This design was run with a modified .lib file in place of the original IHP SG13G2 PDK's. Gate delays, capacitances and power were changed (see the excerpt below), so these are not the results of the original IHP SG13G2. The PDK's .lef, .gds and wire RC files are unchanged.

==> src/rtl/vga_rx.sv <==
// VGA timing receiver: recovers h/line position from sync edges, verifies
// frame timing, and emits a coordinate-tagged pixel stream once locked.
module vga_rx #(
   parameter int SIZE_H        = 640,
   parameter int SIZE_V        = 480,
   parameter int BACK_PORCH_H  = 48,
   parameter int FRONT_PORCH_H = 16,
   parameter int SYNC_H_PX     = 96,
   parameter int BACK_PORCH_V  = 33,
   parameter int FRONT_PORCH_V = 10,
   parameter int SYNC_V_LINE   = 2
) (
   input  logic       clk,
   input  logic       reset,
   input  logic       sync_h,
   input  logic       sync_v,
   input  logic [3:0] r,
   input  logic [3:0] g,
   input  logic [3:0] b,
   output logic [9:0] pix_x,
   output logic [9:0] pix_y,
   output logic       pix_de,
   output logic [3:0] pix_r,
   output logic [3:0] pix_g,
   output logic [3:0] pix_b,
   output logic       frame_start,
   output logic       locked,
   output logic [7:0] err_cnt
);
   localparam int H_MAX = SIZE_H + BACK_PORCH_H + FRONT_PORCH_H + SYNC_H_PX;
   localparam int V_MAX = SIZE_V + BACK_PORCH_V + FRONT_PORCH_V + SYNC_V_LINE;
   localparam logic [9:0] H_LAST = 10'(H_MAX - 1);
   localparam logic [9:0] H_OVER = 10'(H_MAX);
   localparam logic [9:0] V_LAST = 10'(V_MAX - 1);
   localparam logic [9:0] V_OVER = 10'(V_MAX);
   localparam logic [9:0] X_LO   = 10'(BACK_PORCH_H);
   localparam logic [9:0] X_HI   = 10'(BACK_PORCH_H + SIZE_H);
   localparam logic [9:0] Y_LO   = 10'(BACK_PORCH_V);
   localparam logic [9:0] Y_HI   = 10'(BACK_PORCH_V + SIZE_V);

   typedef enum logic [1:0] {S_IDLE, S_CHECK, S_LOCKED} state_t;

   state_t      state_q, state_d;
   logic        sync_h_q, sync_h_d, sync_v_q, sync_v_d;
   logic        sync_h_prev_q, sync_h_prev_d, sync_v_prev_q, sync_v_prev_d;
   logic [11:0] rgb_q, rgb_d;
   logic [9:0]  h_q, h_d, line_q, line_d;
   logic        v_pend_q, v_pend_d;
   logic [7:0]  err_q, err_d;
   logic        h_rise, v_rise, line0, viol;
   logic [9:0]  pix_x_q, pix_x_d, pix_y_q, pix_y_d;
   logic        pix_de_q, pix_de_d, fs_q, fs_d, lock_q, lock_d;
   logic [11:0] pix_rgb_q, pix_rgb_d;

   // Position tracking and timing checks on the stage-1 sample.
   always_comb begin
      sync_h_d      = sync_h;
      sync_v_d      = sync_v;
      sync_h_prev_d = sync_h_q;
      sync_v_prev_d = sync_v_q;
      rgb_d         = {r, g, b};
      h_rise        = sync_h_q & ~sync_h_prev_q;
      v_rise        = sync_v_q & ~sync_v_prev_q;
      line0         = h_rise & (v_rise | v_pend_q);
      h_d           = h_rise ? 10'd0 : ((h_q == 10'h3FF) ? h_q : h_q + 10'd1);
      v_pend_d      = h_rise ? 1'b0 : (v_pend_q | v_rise);
      line_d        = line_q;
      if (h_rise)
         line_d = line0 ? 10'd0 : ((line_q == 10'h3FF) ? line_q : line_q + 10'd1);
      viol = 1'b0;
      if (h_rise && (h_q != H_LAST))                          viol = 1'b1;
      if (!h_rise && (h_d == H_OVER))                         viol = 1'b1;
      if (line0 && (line_q != V_LAST) && (state_q != S_IDLE)) viol = 1'b1;
      if (h_rise && (line_d == V_OVER))                       viol = 1'b1;
      err_d = err_q;
      if (viol && (state_q != S_IDLE) && (err_q != 8'hFF))
         err_d = err_q + 8'd1;
   end

   // A violation on a line-0 sample wins over entering or advancing lock.
   always_comb begin
      state_d = state_q;
      case (state_q)
         S_IDLE:   if (line0 && !viol) state_d = S_CHECK;
         S_CHECK:  if (viol) state_d = S_IDLE;
                   else if (line0) state_d = S_LOCKED;
         S_LOCKED: if (viol) state_d = S_IDLE;
         default:  state_d = S_IDLE;
      endcase
   end

   // pix_de qualifies each output beat; there is no ready, so the consumer
   // must take every beat it sees.
   always_comb begin
      lock_d    = (state_d == S_LOCKED);
      pix_de_d  = lock_d && (h_d >= X_LO) && (h_d < X_HI) && (line_d >= Y_LO) && (line_d < Y_HI);
      pix_x_d   = pix_de_d ? h_d - X_LO : 10'd0;
      pix_y_d   = pix_de_d ? line_d - Y_LO : 10'd0;
      pix_rgb_d = pix_de_d ? rgb_q : 12'd0;
      fs_d      = pix_de_d && (pix_x_d == 10'd0) && (pix_y_d == 10'd0);
   end

   always_ff @(posedge clk) begin
      if (reset) state_q <= S_IDLE;
      else       state_q <= state_d;
   end

   // Sync registers reset high so a sync held high across reset is not a rise.
   always_ff @(posedge clk) begin
      if (reset) begin
         sync_h_q      <= 1'b1;
         sync_v_q      <= 1'b1;
         sync_h_prev_q <= 1'b1;
         sync_v_prev_q <= 1'b1;
         rgb_q         <= '0;
         h_q           <= '0;
         line_q        <= '0;
         v_pend_q      <= 1'b0;
         err_q         <= '0;
         pix_x_q       <= '0;
         pix_y_q       <= '0;
         pix_de_q      <= 1'b0;
         pix_rgb_q     <= '0;
         fs_q          <= 1'b0;
         lock_q        <= 1'b0;
      end else begin
         sync_h_q      <= sync_h_d;
         sync_v_q      <= sync_v_d;
         sync_h_prev_q <= sync_h_prev_d;
         sync_v_prev_q <= sync_v_prev_d;
         rgb_q         <= rgb_d;
         h_q           <= h_d;
         line_q        <= line_d;
         v_pend_q      <= v_pend_d;
         err_q         <= err_d;
         pix_x_q       <= pix_x_d;
         pix_y_q       <= pix_y_d;
         pix_de_q      <= pix_de_d;
         pix_rgb_q     <= pix_rgb_d;
         fs_q          <= fs_d;
         lock_q        <= lock_d;
      end
   end

   assign pix_x       = pix_x_q;
   assign pix_y       = pix_y_q;
   assign pix_de      = pix_de_q;
   assign pix_r       = pix_rgb_q[11:8];
   assign pix_g       = pix_rgb_q[7:4];
   assign pix_b       = pix_rgb_q[3:0];
   assign frame_start = fs_q;
   assign locked      = lock_q;
   assign err_cnt     = err_q;
endmodule

==> config.mk <==
export PLATFORM = ihp-sg13g2
export DESIGN_NAME = vga_rx
export DESIGN_NICKNAME = d
export VERILOG_FILES = /design/src/rtl/vga_rx.sv
export SDC_FILE = /design/constraint.sdc
export NUM_CORES = 1
export LEC_CHECK = 0
export BUFFER_PORTS_ARGS = -buffer_cell sg13g2_buf_2
export CAP_MARGIN = 25
export CORE_ASPECT_RATIO = 0.9
export CORE_MARGIN = 30
export CORE_UTILIZATION = 52
export CTS_CLUSTER_DIAMETER = 200
export DETAILED_ROUTE_END_ITERATION = 16
export LIB_FILES = /design/modified/sg13g2_stdcell_typ_1p20V_25C.lib
export PLACE_DENSITY_LB_ADDON = 0.2
export SETUP_SLACK_MARGIN = 0.2
export SYNTH_ARGS = -nofsm -noshare
export SYNTH_HDL_FRONTEND = slang
export SYNTH_SLANG_ARGS = --single-unit
==> constraint.sdc <==
create_clock -name clk -period 1.06 [get_ports clk]
set_input_delay 0.159 -clock clk [delete_from_list [all_inputs] [get_ports clk]]
set_output_delay 0.159 -clock clk [all_outputs]
set_load 0.02 [all_outputs]
==> ihp-sg13g2_excerpts/config.mk <==
# From ihp-sg13g2/config.mk (excerpt)
# The design's config.mk overrides what is set with ?=.
export DONT_USE_CELLS += \
sg13g2_lgcp_1 \
sg13g2_sighold \
sg13g2_slgcp_1 \
sg13g2_dfrbp_2
export IO_PLACER_V ?= Metal2
export IO_PLACER_H ?= Metal3
export MIN_ROUTING_LAYER    ?= Metal2
export MAX_ROUTING_LAYER    ?= Metal5
==> ihp-sg13g2_excerpts/tech.lef <==
# From ihp-sg13g2/lef/sg13g2_tech.lef (excerpt)
LAYER Metal2
  TYPE ROUTING ;
  DIRECTION VERTICAL ;
  PITCH 0.48 ;
  WIDTH 0.20 ;
END Metal2
LAYER Metal3
  TYPE ROUTING ;
  DIRECTION HORIZONTAL ;
  PITCH 0.42 ;
  WIDTH 0.20 ;
END Metal3
LAYER Metal4
  TYPE ROUTING ;
  DIRECTION VERTICAL ;
  PITCH 0.48 ;
  WIDTH 0.20 ;
END Metal4
LAYER Metal5
  TYPE ROUTING ;
  DIRECTION HORIZONTAL ;
  PITCH 0.42 ;
  WIDTH 0.20 ;
END Metal5
# From ihp-sg13g2/lef/sg13g2_stdcell.lef (excerpt)
SITE CoreSite
  CLASS CORE ;
  SIZE 0.48 BY 3.78 ;
END CoreSite
==> ihp-sg13g2_excerpts/setRC.tcl <==
# From ihp-sg13g2/setRC.tcl (excerpt)
# kohm/um and pF/um, for estimates until the routed wires are extracted.
set_layer_rc -layer Metal2 -resistance 2.53519E-03 -capacitance 1.69121E-04
set_layer_rc -layer Metal3 -resistance 1.54329E-03 -capacitance 1.82832E-04
set_layer_rc -layer Metal4 -resistance 6.31424E-04 -capacitance 1.66454E-04
set_layer_rc -layer Metal5 -resistance 6.84051E-04 -capacitance 8.57431E-05
set_wire_rc -signal -resistance 2.07259E-03 -capacitance 1.73072E-04
set_wire_rc -clock -resistance 2.48603E-03 -capacitance 1.44812E-04
==> ihp-sg13g2_excerpts/modified/cells.lib <==
/* Modified .lib (not the original IHP SG13G2 values) */
/* Excerpt of the modified library that the flow read. It holds, for a selection of cell families,
   the type with the most instances after synthesis of the first run. It also covers part of the
   worst setup path after synthesis of the first run. Delay tables are given for some arcs of that
   path, cut to the rows and columns near its slews and loads. Of an arc's conditions, only those
   that set its delay on the path are kept. The other tables are samples, cut to their first index
   points. Other cells, attributes and tables are omitted. */
/* /design/modified/sg13g2_stdcell_typ_1p20V_25C.lib (modified) */
library (sg13g2_stdcell_typ_1p20V_25C) {
  delay_model : table_lookup;
  capacitive_load_unit (1,pf);
  leakage_power_unit : "1pW";
  time_unit : "1ns";
  voltage_unit : "1V";
  nom_voltage : 1.2;
  power_lut_template (POWER_7x7ds1) {
    variable_1 : input_transition_time;
    variable_2 : total_output_net_capacitance;
  }
  lu_table_template (TIMING_DELAY_7x7ds1) {
    variable_1 : input_net_transition;
    variable_2 : total_output_net_capacitance;
  }
  power_lut_template (passive_POWER_7x1ds1) {
    variable_1 : input_transition_time;
  }
  cell (sg13g2_a21oi_1) {
    area : 9.072;
    cell_leakage_power : 323.97;
    pin (Y) {
      direction : "output";
      function : "!((A1*A2)+B1)";
      max_capacitance : 0.3;
      internal_power () {
        related_pin : "B1";
        rise_power (POWER_7x7ds1) {
          index_1 ("0.0186, 0.0966, 0.174");
          index_2 ("0.001, 0.0234");
          values ( \
            "0.00205045, 0.00245955", \
            "0.0019961, 0.00223201", \
            "0.0021369, 0.00216202" \
          );
        }
      }
    }
    pin (A1) {
      direction : "input";
      capacitance : 0.00262211;
      rise_capacitance : 0.00259775;
      fall_capacitance : 0.00264647;
    }
    pin (A2) {
      direction : "input";
      capacitance : 0.00265306;
      rise_capacitance : 0.00269336;
      fall_capacitance : 0.00261275;
    }
    pin (B1) {
      direction : "input";
      capacitance : 0.00250411;
      rise_capacitance : 0.00256546;
      fall_capacitance : 0.00244278;
    }
  }
  cell (sg13g2_a21oi_2) {
    area : 14.5152;
    pin (Y) {
      direction : "output";
      function : "!((A1*A2)+B1)";
      max_capacitance : 0.6;
      timing () {
        related_pin : "B1";
        timing_sense : negative_unate;
        timing_type : combinational;
        when : "(A1 * !A2)";
        cell_rise (TIMING_DELAY_7x7ds1) {
          index_1 ("0.0186, 0.0966");
          index_2 ("0.001, 0.0468");
          values ( \
            "0.0397972, 0.175426", \
            "0.0653938, 0.21031" \
          );
        }
      }
    }
    pin (A1) {
      direction : "input";
      capacitance : 0.00505734;
      rise_capacitance : 0.00500956;
      fall_capacitance : 0.00510513;
    }
    pin (A2) {
      direction : "input";
      capacitance : 0.00528984;
      rise_capacitance : 0.00536908;
      fall_capacitance : 0.0052106;
    }
    pin (B1) {
      direction : "input";
      capacitance : 0.0049069;
      rise_capacitance : 0.00503004;
      fall_capacitance : 0.00478375;
    }
  }
  cell (sg13g2_and2_1) {
    area : 9.072;
    cell_leakage_power : 202.287;
    pin (X) {
      direction : "output";
      function : "(A*B)";
      max_capacitance : 0.3;
    }
    pin (A) {
      direction : "input";
      capacitance : 0.00188149;
      rise_capacitance : 0.00188283;
      fall_capacitance : 0.00188015;
    }
    pin (B) {
      direction : "input";
      capacitance : 0.00187673;
      rise_capacitance : 0.00191623;
      fall_capacitance : 0.00183723;
    }
  }
  cell (sg13g2_and4_1) {
    area : 14.5152;
    pin (X) {
      direction : "output";
      function : "(A*B*C*D)";
      max_capacitance : 0.3;
      timing () {
        related_pin : "C";
        timing_sense : positive_unate;
        timing_type : combinational;
        cell_rise (TIMING_DELAY_7x7ds1) {
          index_1 ("0.0186, 0.0966, 0.174");
          index_2 ("0.001, 0.0234");
          values ( \
            "0.103115, 0.166358", \
            "0.124629, 0.188092", \
            "0.141026, 0.205362" \
          );
        }
      }
    }
    pin (A) {
      direction : "input";
      capacitance : 0.00175363;
      rise_capacitance : 0.00174374;
      fall_capacitance : 0.00176352;
    }
    pin (B) {
      direction : "input";
      capacitance : 0.00184688;
      rise_capacitance : 0.00187239;
      fall_capacitance : 0.00182137;
    }
    pin (C) {
      direction : "input";
      capacitance : 0.00184348;
      rise_capacitance : 0.00187588;
      fall_capacitance : 0.00181108;
    }
    pin (D) {
      direction : "input";
      capacitance : 0.00184937;
      rise_capacitance : 0.00188875;
      fall_capacitance : 0.00180998;
    }
  }
  cell (sg13g2_buf_1) {
    area : 7.2576;
    cell_leakage_power : 167.682;
    pin (X) {
      direction : "output";
      function : "A";
      max_capacitance : 0.3;
    }
    pin (A) {
      direction : "input";
      capacitance : 0.00187861;
      rise_capacitance : 0.00190297;
      fall_capacitance : 0.00185426;
    }
  }
  cell (sg13g2_buf_8) {
    area : 23.5872;
    pin (X) {
      direction : "output";
      function : "A";
      max_capacitance : 2.4;
      timing () {
        related_pin : "A";
        timing_sense : positive_unate;
        timing_type : combinational;
        cell_rise (TIMING_DELAY_7x7ds1) {
          index_1 ("0.0186, 0.0966");
          index_2 ("0.001, 0.1872, 0.312");
          values ( \
            "0.0502834, 0.11584, 0.15532", \
            "0.0843107, 0.150926, 0.190272" \
          );
        }
      }
    }
    pin (A) {
      direction : "input";
      capacitance : 0.0071096;
      rise_capacitance : 0.00722835;
      fall_capacitance : 0.00699086;
    }
  }
  cell (sg13g2_dfrbpq_1) {
    area : 48.9888;
    cell_leakage_power : 719.828;
    pin (Q) {
      direction : "output";
      function : "IQ";
      max_capacitance : 0.3;
      timing () {
        related_pin : "CLK";
        timing_sense : non_unate;
        timing_type : rising_edge;
        cell_rise (TIMING_DELAY_7x7ds1) {
          index_1 ("0.0186, 0.0966");
          index_2 ("0.001, 0.0234, 0.039");
          values ( \
            "0.0859716, 0.121856, 0.14568", \
            "0.106636, 0.142836, 0.166724" \
          );
        }
      }
    }
    pin (CLK) {
      direction : "input";
      capacitance : 0.00282507;
      rise_capacitance : 0.00302874;
      fall_capacitance : 0.00258746;
      internal_power () {
        rise_power (passive_POWER_7x1ds1) {
          index_1 ("0.0186, 0.0966");
          values ( \
            "0.00961072, 0.00927463" \
          );
        }
      }
    }
    pin (D) {
      direction : "input";
      capacitance : 0.00144801;
      rise_capacitance : 0.00143772;
      fall_capacitance : 0.00145831;
    }
    pin (RESET_B) {
      direction : "input";
      capacitance : 0.00518839;
      rise_capacitance : 0.00519852;
      fall_capacitance : 0.00517995;
    }
    ff (IQ,IQN) {
      clear : "RESET_B'";
      clocked_on : "CLK";
      next_state : "D";
    }
  }
  cell (sg13g2_inv_1) {
    area : 5.4432;
    cell_leakage_power : 156.248;
    pin (Y) {
      direction : "output";
      function : "!(A)";
      max_capacitance : 0.3;
      timing () {
        related_pin : "A";
        timing_sense : negative_unate;
        timing_type : combinational;
        cell_rise (TIMING_DELAY_7x7ds1) {
          index_1 ("0.0186, 0.0966");
          index_2 ("0.001, 0.0234, 0.039");
          values ( \
            "0.0117219, 0.0483912, 0.0730381", \
            "0.022705, 0.072606, 0.0982349" \
          );
        }
      }
    }
    pin (A) {
      direction : "input";
      capacitance : 0.0028101;
      rise_capacitance : 0.00286082;
      fall_capacitance : 0.0027594;
    }
  }
  cell (sg13g2_mux2_1) {
    area : 18.144;
    cell_leakage_power : 364.582;
    pin (X) {
      direction : "output";
      function : "(!S*A0)+(S*A1)";
      max_capacitance : 0.3;
      timing () {
        related_pin : "A0";
        timing_sense : positive_unate;
        timing_type : combinational;
        cell_rise (TIMING_DELAY_7x7ds1) {
          index_1 ("0.0186, 0.0966");
          index_2 ("0.001, 0.0234");
          values ( \
            "0.0692086, 0.131073", \
            "0.100319, 0.162475" \
          );
        }
      }
    }
    pin (A0) {
      direction : "input";
      capacitance : 0.00289177;
      rise_capacitance : 0.00293593;
      fall_capacitance : 0.0028476;
    }
    pin (A1) {
      direction : "input";
      capacitance : 0.00299999;
      rise_capacitance : 0.00304398;
      fall_capacitance : 0.00295601;
    }
    pin (S) {
      direction : "input";
      capacitance : 0.00525232;
      rise_capacitance : 0.00530045;
      fall_capacitance : 0.00520419;
    }
  }
  cell (sg13g2_nand2_1) {
    area : 7.2576;
    cell_leakage_power : 177.928;
    pin (Y) {
      direction : "output";
      function : "!(A*B)";
      max_capacitance : 0.3;
      timing () {
        related_pin : "A";
        timing_sense : negative_unate;
        timing_type : combinational;
        cell_rise (TIMING_DELAY_7x7ds1) {
          index_1 ("0.0186, 0.0966, 0.174");
          index_2 ("0.001, 0.0234");
          values ( \
            "0.0149939, 0.0573278", \
            "0.0288457, 0.0854786", \
            "0.0357583, 0.107783" \
          );
        }
      }
    }
    pin (A) {
      direction : "input";
      capacitance : 0.00294365;
      rise_capacitance : 0.00298619;
      fall_capacitance : 0.0029011;
    }
    pin (B) {
      direction : "input";
      capacitance : 0.00303768;
      rise_capacitance : 0.00315795;
      fall_capacitance : 0.0029174;
    }
  }
  cell (sg13g2_nor2_1) {
    area : 7.2576;
    cell_leakage_power : 166.676;
    pin (Y) {
      direction : "output";
      function : "!(A+B)";
      max_capacitance : 0.3;
      internal_power () {
        related_pin : "B";
        rise_power (POWER_7x7ds1) {
          index_1 ("0.0186, 0.0966, 0.174");
          index_2 ("0.001, 0.0234");
          values ( \
            "0.00145998, 0.00173305", \
            "0.00140546, 0.0015675", \
            "0.00150617, 0.00155305" \
          );
        }
      }
    }
    pin (A) {
      direction : "input";
      capacitance : 0.00325353;
      rise_capacitance : 0.00322303;
      fall_capacitance : 0.00328402;
    }
    pin (B) {
      direction : "input";
      capacitance : 0.00312339;
      rise_capacitance : 0.00320226;
      fall_capacitance : 0.00304451;
    }
  }
  cell (sg13g2_nor3_2) {
    area : 16.3296;
    pin (Y) {
      direction : "output";
      function : "!(A+B+C)";
      max_capacitance : 0.6;
      timing () {
        related_pin : "B";
        timing_sense : negative_unate;
        timing_type : combinational;
        cell_rise (TIMING_DELAY_7x7ds1) {
          index_1 ("0.0186, 0.0966");
          index_2 ("0.001, 0.0468, 0.078");
          values ( \
            "0.0329957, 0.137391, 0.207389", \
            "0.0455142, 0.152229, 0.222503" \
          );
        }
      }
    }
    pin (A) {
      direction : "input";
      capacitance : 0.00616287;
      rise_capacitance : 0.00609248;
      fall_capacitance : 0.00623325;
    }
    pin (B) {
      direction : "input";
      capacitance : 0.00615443;
      rise_capacitance : 0.00615266;
      fall_capacitance : 0.00615618;
    }
    pin (C) {
      direction : "input";
      capacitance : 0.00596188;
      rise_capacitance : 0.00614517;
      fall_capacitance : 0.00577858;
    }
  }
  cell (sg13g2_o21ai_1) {
    area : 9.072;
    cell_leakage_power : 359.658;
    pin (Y) {
      direction : "output";
      function : "!((A1+A2)*B1)";
      max_capacitance : 0.3;
      timing () {
        related_pin : "A1";
        timing_sense : negative_unate;
        timing_type : combinational;
        cell_rise (TIMING_DELAY_7x7ds1) {
          index_1 ("0.0186, 0.0966, 0.174");
          index_2 ("0.001, 0.0234");
          values ( \
            "0.05481, 0.183374", \
            "0.0781856, 0.209946", \
            "0.0933849, 0.232687" \
          );
        }
      }
    }
    pin (A1) {
      direction : "input";
      capacitance : 0.00279839;
      rise_capacitance : 0.00287527;
      fall_capacitance : 0.0027215;
    }
    pin (A2) {
      direction : "input";
      capacitance : 0.0027727;
      rise_capacitance : 0.00292786;
      fall_capacitance : 0.00261754;
    }
    pin (B1) {
      direction : "input";
      capacitance : 0.00266399;
      rise_capacitance : 0.00273868;
      fall_capacitance : 0.0025893;
    }
  }
  cell (sg13g2_or2_1) {
    area : 9.072;
    cell_leakage_power : 180.385;
    pin (X) {
      direction : "output";
      function : "(A+B)";
      max_capacitance : 0.3;
      timing () {
        related_pin : "A";
        timing_sense : positive_unate;
        timing_type : combinational;
        cell_rise (TIMING_DELAY_7x7ds1) {
          index_1 ("0.0186, 0.0966, 0.174");
          index_2 ("0.001, 0.0234, 0.039");
          values ( \
            "0.038893, 0.0844153, 0.114384", \
            "0.064536, 0.110419, 0.140425", \
            "0.0810729, 0.127556, 0.157533" \
          );
        }
      }
    }
    pin (A) {
      direction : "input";
      capacitance : 0.00259219;
      rise_capacitance : 0.00258227;
      fall_capacitance : 0.0026021;
    }
    pin (B) {
      direction : "input";
      capacitance : 0.00241198;
      rise_capacitance : 0.00246641;
      fall_capacitance : 0.00235753;
    }
  }
  cell (sg13g2_tiehi) {
    area : 7.2576;
    cell_leakage_power : 117.874;
    pin (L_HI) {
      direction : "output";
      function : "1";
    }
  }
  cell (sg13g2_xnor2_1) {
    area : 14.5152;
    cell_leakage_power : 504.447;
    pin (Y) {
      direction : "output";
      function : "!(A^B)";
      max_capacitance : 0.3;
      timing () {
        related_pin : "A";
        timing_sense : non_unate;
        timing_type : combinational;
        cell_rise (TIMING_DELAY_7x7ds1) {
          index_1 ("0.0186, 0.0966, 0.174");
          index_2 ("0.001, 0.0234");
          values ( \
            "0.027742, 0.0950716", \
            "0.0417883, 0.111477", \
            "0.0505141, 0.125647" \
          );
        }
      }
    }
    pin (A) {
      direction : "input";
      capacitance : 0.00556557;
      rise_capacitance : 0.00559843;
      fall_capacitance : 0.00553271;
    }
    pin (B) {
      direction : "input";
      capacitance : 0.00503743;
      rise_capacitance : 0.00505851;
      fall_capacitance : 0.00501634;
    }
  }
}
(results with the modified .lib)
# After elaboration in Yosys (flattened, before gate mapping)
# Cells that the tools add are included.
[word_totals]
output_inout_bits = 43
ff_bits = 82
elab_cells = 80
[classes]
eq_ne = 10
addsub = 5
n_reduce_logical = 22
mux = 16
bitwise = 7
order_cmp = 4
[op_table]
columns = ["op", "n"]
rows = [
  ["$mux W10", 7],
  ["$eq A10 B10 Y1 const B", 4],
  ["$add A10 B1 Y10 const B", 2],
  ["$ge A10 B6 Y1 const B", 2],
  ["$logic_not A10 Y1", 2],
  ["$lt A10 B10 Y1 const B", 2],
  ["$ne A10 B10 Y1 const B", 2],
  ["$sub A10 B6 Y10 const B", 2],
  ["$logic_and A1 B1 Y1", 14],
  ["$add A8 B1 Y8 const B", 1],
  ["$mux W2", 4],
  ["$ne A8 B8 Y1 const B", 1],
  ["$pmux W2 S3", 1],
  ["$eq A2 B2 Y1 const B", 2],
  ["$mux W1", 4],
  ["$reduce_or A2 Y1", 2],
  ["$and A1 B1 Y1", 3],
  ["$not A1 Y1", 3],
  ["$eq A2 B1 Y1 const B", 1],
  ["$logic_not A1 Y1", 2],
  ["$logic_not A2 Y1", 1],
  ["$reduce_bool A2 Y1", 1],
  ["$or A1 B1 Y1", 1],
]

# Longest topological paths before layout
# Gate-level depths: netlist of the first run.
[depth]
word_depth = 22
mapped_depth = 12
ltp_nobuf = 7

# Worst setup path before layout of the first run
# OpenSTA, ideal clock, no wires.
[synth_timing]
path_type = "reg-to-reg"
from = "register line_q[6]"
to = "register pix_x_q[7] (netlist: pix_x[7])"
path_buffers = 4
slack_ps = -59
period_less_slack_ps = 1119
stages_incl_launch_ff = 12
arrival_ps = 1053
required_time_ps = 995
cell_sequence = "dfrbpq_1 -> and4_1 -> buf_8 -> and4_1 -> a221oi_1 -> buf_4 -> a21oi_2 -> and4_1 -> a22oi_1 -> buf_8 -> buf_16 -> nor3_2"
[synth_via]
elab_chain_cells = 17
elab_cells_between_ends = 26
cone_classes = "add/sub: 1; order compare: 2; eq/ne: 4; mux: 10; reduce/logical: 9"
[synth_lines]
columns = ["item", "line", "text"]
rows = [
  ["start: declaration", "47", "logic [9:0] h_q, h_d, line_q, line_d;"],
  ["start signal: assignment", "133", "line_q <= line_d;"],
  ["$add A10 B1 Y10 or $eq A10 B10 Y1 (tied branches)", "69", "line_d = line0 ? 10'd0 : ((line_q == 10'h3FF) ? line_q : line_q + 10'd1);"],
  ["$mux W10 (2 in a row)", "69", ""],
  ["$mux W10", "68", "if (h_rise)"],
  ["$eq A10 B10 Y1", "74", "if (h_rise && (line_d == V_OVER)) viol = 1'b1;"],
  ["$logic_and A1 B1 Y1", "74", ""],
  ["$mux W1", "74", ""],
  ["$logic_not A1 Y1", "84", "S_IDLE: if (line0 && !viol) state_d = S_CHECK;"],
  ["$logic_and A1 B1 Y1", "84", ""],
  ["$mux W2", "84", ""],
  ["$pmux W2 S3", "83", "case (state_q)"],
  ["$eq A2 B2 Y1", "95", "lock_d = (state_d == S_LOCKED);"],
  ["$logic_and A1 B1 Y1 (3 in a row)", "96", "pix_de_d = lock_d && (h_d >= X_LO) && (h_d < X_HI) && (line_d >= Y_LO) && (line_d < Y_HI);"],
  ["$logic_and A1 B1 Y1 (*)", "96", ""],
  ["$mux W10 (*)", "97", "pix_x_d = pix_de_d ? h_d - X_LO : 10'd0;"],
  ["end signal: assignment", "136", "pix_x_q <= pix_x_d;"],
  ["end: declaration", "51", "logic [9:0] pix_x_q, pix_x_d, pix_y_q, pix_y_d;"],
]
# Every way passes the cells marked *; elsewhere a longest branch is shown, timed or not.
# A chain may end at the register's enable or synchronous reset.

# Worst setup path after layout of the first run
[layout_timing]
from = "register line_q[6]"
to = "register pix_rgb_q[10]"
[layout_via]
elab_chain_cells = 18
elab_cells_between_ends = 27
cone_classes = "add/sub: 1; order compare: 2; eq/ne: 4; mux: 9; bitwise: 1; reduce/logical: 10"
[layout_lines]
columns = ["item", "line", "text"]
rows = [
  ["$add A10 B1 Y10 or $eq A10 B10 Y1 (tied branches)", "69", ""],
  ["$mux W10 (2 in a row)", "69", ""],
  ["$mux W10", "68", ""],
  ["$eq A10 B10 Y1", "74", ""],
  ["$logic_and A1 B1 Y1", "74", ""],
  ["$mux W1", "74", ""],
  ["$logic_not A1 Y1", "84", ""],
  ["$logic_and A1 B1 Y1", "84", ""],
  ["$mux W2", "84", ""],
  ["$pmux W2 S3", "83", ""],
  ["$eq A2 B2 Y1", "95", ""],
  ["$logic_and A1 B1 Y1 (3 in a row)", "96", ""],
  ["$logic_and A1 B1 Y1 (*)", "96", ""],
  ["$not A1 Y1 (no line) (*)", "-", ""],
  ["$reduce_or A2 Y1 (no line) (*)", "-", ""],
  ["end signal: assignment", "139", "pix_rgb_q <= pix_rgb_d;"],
  ["end: declaration", "53", "logic [11:0] pix_rgb_q, pix_rgb_d;"],
]
# Marked as above.

# The excerpt's cells in the synthesized netlist of the first run
[synth_cell_usage]
columns = ["cell", "n", "area_um2"]
rows = [
  ["dfrbpq_1", 80, 3919.1],
  ["nor2_1", 38, 275.8],
  ["a21oi_1", 29, 263.1],
  ["nand2_1", 28, 203.2],
  ["inv_1", 28, 152.4],
  ["nor3_2", 19, 310.3],
  ["o21ai_1", 16, 145.2],
  ["and2_1", 12, 108.9],
  ["buf_1", 12, 87.1],
  ["buf_8", 8, 188.7],
  ["and4_1", 8, 116.1],
  ["mux2_1", 6, 108.9],
  ["xnor2_1", 6, 87.1],
  ["or2_1", 5, 45.4],
  ["a21oi_2", 3, 43.5],
  ["tiehi", 1, 7.3],
  ["types not in the excerpt (19)", 142, 1585.6],
  ["total", 441, 7647.5],
]

# Slew, load and delay along the worst setup path after synthesis of the first run
# OpenSTA, ideal clock, no wires.
[synth_path_start]
path_type = "reg-to-reg"
launch_clock_arrival_ns = 0.0000
[synth_arcs]
columns = ["cell", "pins", "edge_in_out", "in_slew_ns", "load_cap_pF", "arc_delay_ns", "out_arrival_ns"]
rows = [
  ["dfrbpq_1", "CLK->Q", "rise->rise", 0.0000, 0.0168, 0.1063, 0.1063],
  ["and4_1", "B->X", "rise->rise", 0.0428, 0.0072, 0.1215, 0.2278],
  ["buf_8", "A->X", "rise->rise", 0.0419, 0.0134, 0.0648, 0.2926],
  ["and4_1", "D->X", "rise->rise", 0.0193, 0.0054, 0.1186, 0.4113],
  ["a221oi_1", "B2->Y", "rise->fall", 0.0365, 0.0029, 0.0645, 0.4758],
  ["buf_4", "A->X", "fall->fall", 0.0644, 0.0235, 0.0901, 0.5659],
  ["a21oi_2", "B1->Y", "fall->rise", 0.0307, 0.0101, 0.0711, 0.6370],
  ["and4_1", "C->X", "rise->rise", 0.0690, 0.0089, 0.1393, 0.7763],
  ["a22oi_1", "B2->Y", "rise->fall", 0.0477, 0.0070, 0.0701, 0.8464],
  ["buf_8", "A->X", "fall->fall", 0.0823, 0.0504, 0.1000, 0.9463],
  ["buf_16", "A->X", "fall->fall", 0.0325, 0.0593, 0.0721, 1.0184],
  ["nor3_2", "B->Y", "fall->rise", 0.0247, 0.0014, 0.0350, 1.0534],
]
[synth_capture]
arrival_ns = 1.0534
required_time_ns = 0.9947
slack_ns = -0.0587

(results with the modified .lib)
==> results_dict.tcl, run 1 <==
set metrics [dict create \
    avgSynthCellArea_um2 17.3 \
    clock_latency_ns 0.28 \
    holdPathEnd "h_q[4]$_SDFF_PP0_" \
    finalClockSkew_ns 0.00385 \
    yosysWarnings 1 \
    cts_sinks 80 \
    crit_fanout 6 \
    rsz0062_at_grt "true" \
    coreArea_um2 14400 \
    critical-path-top-delay-family "compound AO/OA/AOI/OAI gates" \
    final_util_pct 74.3 \
    via_per_inst 5.49 \
    r2r-start "line_q[6]$_SDFF_PP0_" \
    dieArea_um2 32900 \
    maxCapViolations 0 \
    drt-initial-drc-count 205 \
    final_cell_mix "135 x buf_1, 83 x buf_2, 80 x tiehi" \
    wl_per_cell_um 22.3 \
    grt_pass1_wl_mm 26.2 \
    rrSetupSlack_ns -0.19 \
    drc_errors 0 \
    portBuffers 57 \
    cp_cell_sequence "and4_1 -> and4_1 -> a221oi_1 -> buf_2 -> buf_1 -> a221oi_1 -> o21ai_1 -> a22oi_1 -> buf_2 -> buf_8 -> nor3_2" \
    seq_area_frac_synth_pct 51.2 \
    drt-pass1-iter-count 4 \
    ys_ff_latch 80 \
    hold_class "input pin to flip-flop" \
    yosysUniqueCellTypes 35 \
    dp.cells 668 \
    fin_crit_ns 1.25 \
    dp_hpwl_mm 12.4 \
    cp_num_buf_inv 4 \
    p_leak_uw 0.561 \
    dieWidth_um 188 \
    cts-buffers-inserted 17 \
    syn-cell-area_um2 7650 \
    max-clock-path-buffers 2 \
    wl_mm 16.9 \
    fmax_mhz 799 \
    max_stage_delay_ns 0.16 \
    ioPinCount 59 \
    ir_drop_v 0.0207 \
    antenna_found_initial 0 \
    overflow 0 \
    layout-drive-gt1-share_pct 23.5 \
    syn_to_final_growth_pct 40.2 \
    final_common_cell "buf_1" \
    slew_viol_final 0 \
    finalSetupTns_ns -6.70 \
    dieHeight_um 175 \
    clock-root-buffer "buf_4" \
    outcome "complete, but fails checks" \
    hold_viol 0 \
    gp_congestion 0.520 \
    powerDensity_nw_per_um2 525 \
    tritoncts "done" \
    hold_depth 3 \
    drv_fanout 1 \
    required_ns 1.27 \
    drtAntennaViolNets 0 \
    vias 4156 \
    worst_setup_path_end_kind "flip-flop" \
    n_tap_cell 0 \
    violations "max-fanout violations, negative setup slack" \
    power_uw 5630 \
    place_area_um2 9230 \
    slew_headroom_pct 91.8 \
    instances_no_fill 757 \
    arrival_ns 1.47 \
    path_clk_slew_ns 0.03 \
    postLayoutCellArea_um2 10700 \
    grt_start_max_net_pins 17 \
    r2r-end "pix_rgb_q[10]$_SDFF_PP0_" \
    crit_slowest_cell "and4_1" \
    setup_ws_ns -0.192 \
    initial_core_util_pct 53.0 \
    diodes 0 \
    cp-start-kind "flip-flop" \
    rows 30 \
    crit_type "flip-flop to flip-flop" \
    fin_crit_sh_pct 118 \
    grtUsageTotal_pct 6.81 \
    setup_violations 42 \
    htree_levels 4 \
    tightest_slew_ns 0.205 \
    hp-start "reset" \
    nets 760 \
    first_global_vias 4060 \
    netlist_instances 441 \
    reg2reg_depth 11 \
]
-- cell type report --
cell class | instances | area (um^2)
Clock buffer | 32 | 501
Fill cell | 650 | 3700
Inverter | 28 | 152
Multi-Input combinational cell | 300 | 3280
Sequential cell | 80 | 3930
Tie cell | 81 | 588
Timing Repair Buffer | 236 | 2270
-- routing by layer --
layer   track usage [%]  up-vias  wire [um]
Metal5                0        -          0
Metal4           0.0805        0        757
Metal3             9.98      162       6650
Metal2             18.2     1858       9510
Metal1                -     2136          -
-- cells in the mapped netlist --
library cell	count	share of area, %
o21ai_1	16	1.9
tiehi	1	0.095
a22oi_1	5	0.71
nor3_1	18	2.1
buf_1	12	1.1
buf_8	8	2.5
nand4_1	15	2.1
and2_1	12	1.4
nor2b_2	1	0.17
inv_1	28	2.0
xor2_1	4	0.76
and3_1	8	1.3
nor2_1	38	3.6
a21o_1	6	1.0
mux2_1	6	1.4
nor2b_1	22	2.6
dfrbpq_1	80	51
xnor2_1	6	1.1
or4_1	1	0.19
buf_16	2	1.2
a21oi_1	29	3.4
buf_4	3	0.57
or2_1	5	0.59
a21oi_2	3	0.57
nand2_1	28	2.7
nor3_2	19	4.1
a221oi_1	11	2.1
tielo	1	0.095
nand2b_1	9	1.1
nor4_1	10	1.4
or3_1	2	0.33
buf_2	6	0.71
and4_1	8	1.5
nand3b_1	2	0.33
nand3_1	16	1.9
-- stage by stage --
step / hold slack (ns) / worst slack (ns)
after CTS: 0.102 / -0.112
final: 0.0963 / -0.192
after global routing: 0.0816 / -0.253
after detailed placement: 0.136 / -0.164
after floorplan: 0.133 / -0.0349
after global placement: 0.135 / -0.155
-- timing repair --
item	4_1_cts	5_1_grt
setup buffers	31	12
endpoints found under the setup margin	49	55
pin swaps	24	22
hold buffers	14	0
hold endpoints to repair	14	0
gates resized for setup	40	36
-- logic make-up (layout without fill, tap and decap cells) --
kind of cell    count (synthesis)  after routing  synth area share, %
buf+inv                        59            296                 8.07
other cells                     2             81                0.190
compound gates                 70             70                 9.70
mux                             6              6                 1.42
xor+xnor                       10             10                 1.90
simple gates                  214            214                 27.5
flops                          80             80                 51.2
-- tightest hold or removal path: stages --
cell	delay [ns]
buf_2	0.08
nand2b_2	0.09
nor2_1	0.03
-- worst max-delay path by stage --
stage / slack [ns] / depth (start not counted) / from / endpoint
global route: -0.25 / 11 / line_q[6]$_SDFF_PP0_ / pix_rgb_q[10]$_SDFF_PP0_
global placement: -0.15 / 11 / sync_h_prev_d$_SDFF_PP1_ / pix_x[8]$_SDFF_PP0_
CTS: -0.11 / 14 / sync_h_prev_d$_SDFF_PP1_ / pix_x[9]$_SDFF_PP0_
finish: -0.19 / 11 / line_q[6]$_SDFF_PP0_ / pix_rgb_q[10]$_SDFF_PP0_
detailed placement: -0.16 / 9 / line_q[3]$_SDFF_PP0_ / pix_x[8]$_SDFF_PP0_
floorplan: -0.03 / 11 / line_q[7]$_SDFF_PP0_ / pix_x[7]$_SDFF_PP0_
-- registers in the layout, summed over array words and instances (netlist names), 2 cells and up --
signal / flops
pix_rgb_q: 12
rgb_q: 12
h_q: 10
line_q: 10
pix_x: 10
pix_y: 9
err_cnt: 8
state_q: 2
-- report_power, final --
part	total, uW	switching (uW)	internal, uW
Sequential	3590	10.6	3580
Clock	1750	784	967
Combinational	284	173	111
Total	5630	967	4660
(Power assumes the default switching activity.)
==> run 2: changes to the inputs <==
CORE_UTILIZATION = 58   (was 52)
clock period = 1.2 ns   (was 1.06 ns; I/O delays follow)
(results with the modified .lib)
==> results_dict.tcl, run 2 (synthesis results as in run 1) <==
set metrics [dict create \
    outcome "complete, but fails checks" \
    violations "max-fanout violations, negative setup slack" \
    hold_class "input pin to flip-flop" \
    max-clock-path-buffers 2 \
    nets 708 \
    diodes 0 \
    syn_to_final_growth_pct 36.1 \
    final_cell_mix "93 x buf_1, 80 x tiehi, 75 x buf_2" \
    instances_no_fill 703 \
    postLayoutCellArea_um2 10400 \
    dieHeight_um 169 \
    place_ws_ns -0.144 \
    dp_hpwl_mm 11.6 \
    via_per_inst 5.98 \
    rsz0062_at_grt "true" \
    ioPinCount 59 \
    drtAntennaViolNets 0 \
    dieArea_um2 30600 \
    gp_congestion 0.541 \
    reg2reg_depth 13 \
    final_common_cell "buf_1" \
    setup_ws_ns -0.0455 \
    setup_violations 28 \
    antenna_found_initial 0 \
    powerDensity_nw_per_um2 480 \
    drc_errors 0 \
    layout-drive-gt1-share_pct 23.0 \
    hold_depth 2 \
    wl_mm 18.7 \
    overflow 0 \
    arrival_ns 1.44 \
    place_area_um2 8830 \
    clock_latency_ns 0.28 \
    slew_viol_final 0 \
    n_tap_cell 0 \
    vias 4202 \
    cp-start-kind "flip-flop" \
    grt_pass1_wl_mm 24.7 \
    drt-pass1-iter-count 5 \
    portBuffers 57 \
    drv_fanout 1 \
    path_clk_slew_ns 0.03 \
    crit_type "flip-flop to flip-flop" \
    slew_headroom_pct 92.5 \
    coreArea_um2 12800 \
    htree_levels 4 \
    dieWidth_um 181 \
    final_util_pct 81.6 \
    fmax_mhz 803 \
    grt_start_max_net_pins 17 \
    clock-root-buffer "buf_4" \
    wl_per_cell_um 26.6 \
    cts-buffers-inserted 17 \
    hold_viol 0 \
    p_leak_uw 0.418 \
    fin_crit_sh_pct 104 \
    ir_drop_v 0.0122 \
    rows 28 \
    initial_core_util_pct 60.0 \
    cts_sinks 80 \
    top_regs "pix_rgb_q x12, rgb_q x12" \
    crit_fanout 4 \
    worst_setup_path_end_kind "flip-flop" \
    required_ns 1.39 \
    first_global_vias 3756 \
    tritoncts "done" \
    dp.cells 616 \
    tightest_slew_ns 0.188 \
    finalClockSkew_ns 0.00615 \
    maxCapViolations 0 \
    grtUsageTotal_pct 7.03 \
    fin_crit_ns 1.25 \
    drt-initial-drc-count 360 \
]
## run 2: changes by cell type in the layout (fill, tap and decap cells not counted), moves of 2 or more
cell,change
buf_8,-9
nor2b_2,-2
dfrbpq_2,+2
a21oi_1,+2
buf_1,-42
buf_2,-8
buf_16,+7
a21oi_2,-2
buf_4,-2
dfrbpq_1,-2
nor2b_1,+2
## run 2: final timing paths
check                            start                      end  slack (ns)
setup / recovery  line_q[6]$_SDFF_PP0_      pix_x[2]$_SDFF_PP0_       -0.05
hold / removal                   reset      pix_y[8]$_SDFF_PP0_        0.09
setup reg to reg  line_q[6]$_SDFF_PP0_      pix_x[2]$_SDFF_PP0_       -0.05
hold reg to reg    rgb_q[1]$_SDFF_PP0_  pix_rgb_q[1]$_SDFF_PP0_        0.14
## run 2: layout make-up
type	count	area, um^2
sequential	80	3930
multi-input combinational	300	3260
fill	458	2350
timing repair buffer	184	1990
tie	81	588
clock buffer	30	486
inverter	28	152
## run 2: per-layer routing
layer	global-route usage [%]	wire, um	part of all wire (%)	up-vias
Metal5	0	72	0.39	-
Metal1	-	-	-	2025
Metal2	18.6	10000	54	1923
Metal3	10.5	7260	39	248
Metal4	0	1300	6.9	6
## run 2: through the flow
step	setup TNS (ns)	hold WS [ns]	total power [uW]
detailed placement	-3.18	0.137	3380
floorplan	0	0.133	3330
finish	-0.374	0.0876	4990
global placement	-0.715	0.135	3370
global route	-2.03	0.0767	5140
CTS	0	0.00825	4960
## run 2: what timing repair did
item                       4_1_cts  5_1_grt
setup buffers                   29       14
hold endpoints to repair        12        2
setup endpoints to repair       43       44
hold buffers                    12        2
resized for setup               53       24
pin swaps                       31       25
## run 2: worst max-delay path, stage by stage (launching register included)
cell      delay (ns)
dfrbpq_2        0.11
and4_1          0.14
buf_8           0.07
nand4_1         0.09
buf_1           0.08
buf_1           0.05
buf_2           0.07
nand2_2         0.02
a221oi_1        0.10
o21ai_1         0.07
buf_2           0.10
nand2_2         0.05
buf_2           0.08
a221oi_1        0.14
## run 2: report_power, final
group          internal [uW]  switching (uW)  total (uW)
clock                    840             712        1550
combinational            102             159         261
sequential              3160            13.3        3180
==> run 3: changes to the inputs <==
CELL_PAD_IN_SITES_DETAIL_PLACEMENT = 0   (was default)
CELL_PAD_IN_SITES_GLOBAL_PLACEMENT = 1   (was default)
CORE_UTILIZATION = 47   (was 58)
HOLD_SLACK_MARGIN = 0.08   (was default)
(results with the modified .lib)
==> results_dict.tcl, run 3 (synthesis results as in run 1) <==
set metrics [dict create \
    rsz0062_at_grt "true" \
    power_uw 4980 \
    drc_errors 0 \
    clock_latency_ns 0.28 \
    final_cell_mix "107 x buf_1, 91 x buf_2, 80 x tiehi" \
    crit_type "flip-flop to flip-flop" \
    rrSetupSlack_ns -0.004 \
    cts-buffers-inserted 17 \
    dieHeight_um 181 \
    path_clk_slew_ns 0.03 \
    max_stage_delay_ns 0.17 \
    wl_mm 17.0 \
    dieWidth_um 194 \
    n_tap_cell 0 \
    portBuffers 57 \
    clock-root-buffer "buf_4" \
    powerDensity_nw_per_um2 470 \
    outcome "complete, but fails checks" \
    cp_cell_sequence "nand4_1 -> a221oi_1 -> buf_2 -> buf_1 -> a22oi_1 -> nor4_1 -> a22oi_1 -> buf_8 -> buf_16 -> nor3_2" \
    required_ns 1.41 \
    diodes 0 \
    max-clock-path-buffers 2 \
    fin_crit_ns 1.20 \
    crit_slowest_cell "a221oi_1" \
    via_per_inst 5.39 \
    hold_class "flip-flop to flip-flop" \
    ioPinCount 59 \
    cp_num_buf_inv 4 \
    worst_setup_path_end_kind "flip-flop" \
    use_metal2_pct 16.7 \
    maxCapViolations 0 \
    finalSetupTns_ns -0.00595 \
    dp.cells 617 \
    arrival_ns 1.42 \
    vias 3958 \
    drv_fanout 1 \
    tightest_slew_ns 0.194 \
    fmax_mhz 831 \
    drtAntennaViolNets 0 \
    wl_per_cell_um 23.1 \
    cts_sinks 80 \
    dieArea_um2 35200 \
    syn_to_final_growth_pct 38.4 \
    antenna_found_initial 0 \
    htree_levels 4 \
    top_regs "pix_rgb_q x12, rgb_q x12" \
    grtUsageTotal_pct 6.36 \
    final_common_cell "buf_1" \
    layout-drive-gt1-share_pct 25.5 \
    gp_congestion 0.526 \
    critical-path-top-delay-family "compound AO/OA/AOI/OAI gates" \
    p_leak_uw 0.731 \
    tritoncts "done" \
    nets 739 \
    drt-initial-drc-count 245 \
    cp-start-kind "flip-flop" \
    setup_violations 2 \
    grt_busiest_layer "Metal2" \
    crit_fanout 7 \
    violations "max-fanout violations, negative setup slack" \
    finalClockSkew_ns 0.00528 \
    use_metal4_pct 0.0619 \
    hold_viol 0 \
    setup_ws_ns -0.00396 \
    first_global_vias 3879 \
    slew_headroom_pct 92.2 \
    coreArea_um2 15700 \
    dp_hpwl_mm 12.1 \
    instances_no_fill 734 \
    use_metal3_pct 9.55 \
    ir_drop_v 0.00614 \
    grt_pass1_wl_mm 25.7 \
    rows 31 \
    fin_crit_sh_pct 100 \
    initial_core_util_pct 48.7 \
    cp_common_cell "a22oi_1" \
    overflow 0 \
    drt-pass1-iter-count 4 \
    slew_viol_final 0 \
    place_ws_ns -0.0672 \
    grt_start_max_net_pins 17 \
]
[run 3: cell types whose count changed in the layout (fill, tap and decap cells not counted), sizes merged]
cell	change
buf	+29
dlygate4sd3	+2
[run 3: per-stage QoR]
stage	hold slack, ns	cell area (um^2)	utilization (%)
floorplan	0.133	8290	-
global placement	0.134	8830	56.3
detailed placement	0.136	8830	56.3
CTS	0.139	10300	65.7
global route	0.145	10600	67.5
finish	0.139	10600	67.5
[run 3: worst paths after layout]
kind                               to            startpoint  cells past startpoint
max reg2reg   pix_rgb_q[2]$_SDFF_PP0_     h_q[2]$_SDFF_PP0_                     10
min          pix_rgb_q[11]$_SDFF_PP0_  rgb_q[11]$_SDFF_PP0_                      2
min reg2reg  pix_rgb_q[11]$_SDFF_PP0_  rgb_q[11]$_SDFF_PP0_                      2
max           pix_rgb_q[2]$_SDFF_PP0_     h_q[2]$_SDFF_PP0_                     10
[run 3: area by class of cell]
type,instances,area (um^2)
Fill cell,777,5110
Sequential cell,80,3930
Multi-Input combinational cell,300,3290
Timing Repair Buffer,215,2130
Tie cell,81,588
Clock buffer,30,486
Inverter,28,152
[run 3: routing by layer]
| layer | routed length (um) | vias up | part of all wire (%) |
|---|---|---|---|
| Metal5 | 0 | - | 0 |
| Metal4 | 598 | 0 | 3.5 |
| Metal3 | 6950 | 102 | 41 |
| Metal2 | 9410 | 1766 | 55 |
| Metal1 | - | 2090 | - |
[run 3: power by group]
| group | total (uW) | switching [uW] | internal [uW] |
|---|---|---|---|
| registers | 3180 | 11.6 | 3170 |
| clock network | 1550 | 708 | 840 |
| logic | 250 | 151 | 98.8 |
[run 3: worst register-to-register path, delay by kind of cell (launching register included)]
kind	cells	stage delay [ns]
compound gates	3	0.41
buf+inv	4	0.35
simple gates	3	0.26
flops	1	0.11
[run 3: timing repair]
item / 4_1_cts / 5_1_grt
endpoints found under the setup margin: 43 / 46
hold endpoints to repair: 14 / 0
setup buffers: 52 / 19
hold buffers: 16 / 0
gates resized for setup: 61 / 31
pin swaps: 30 / 18
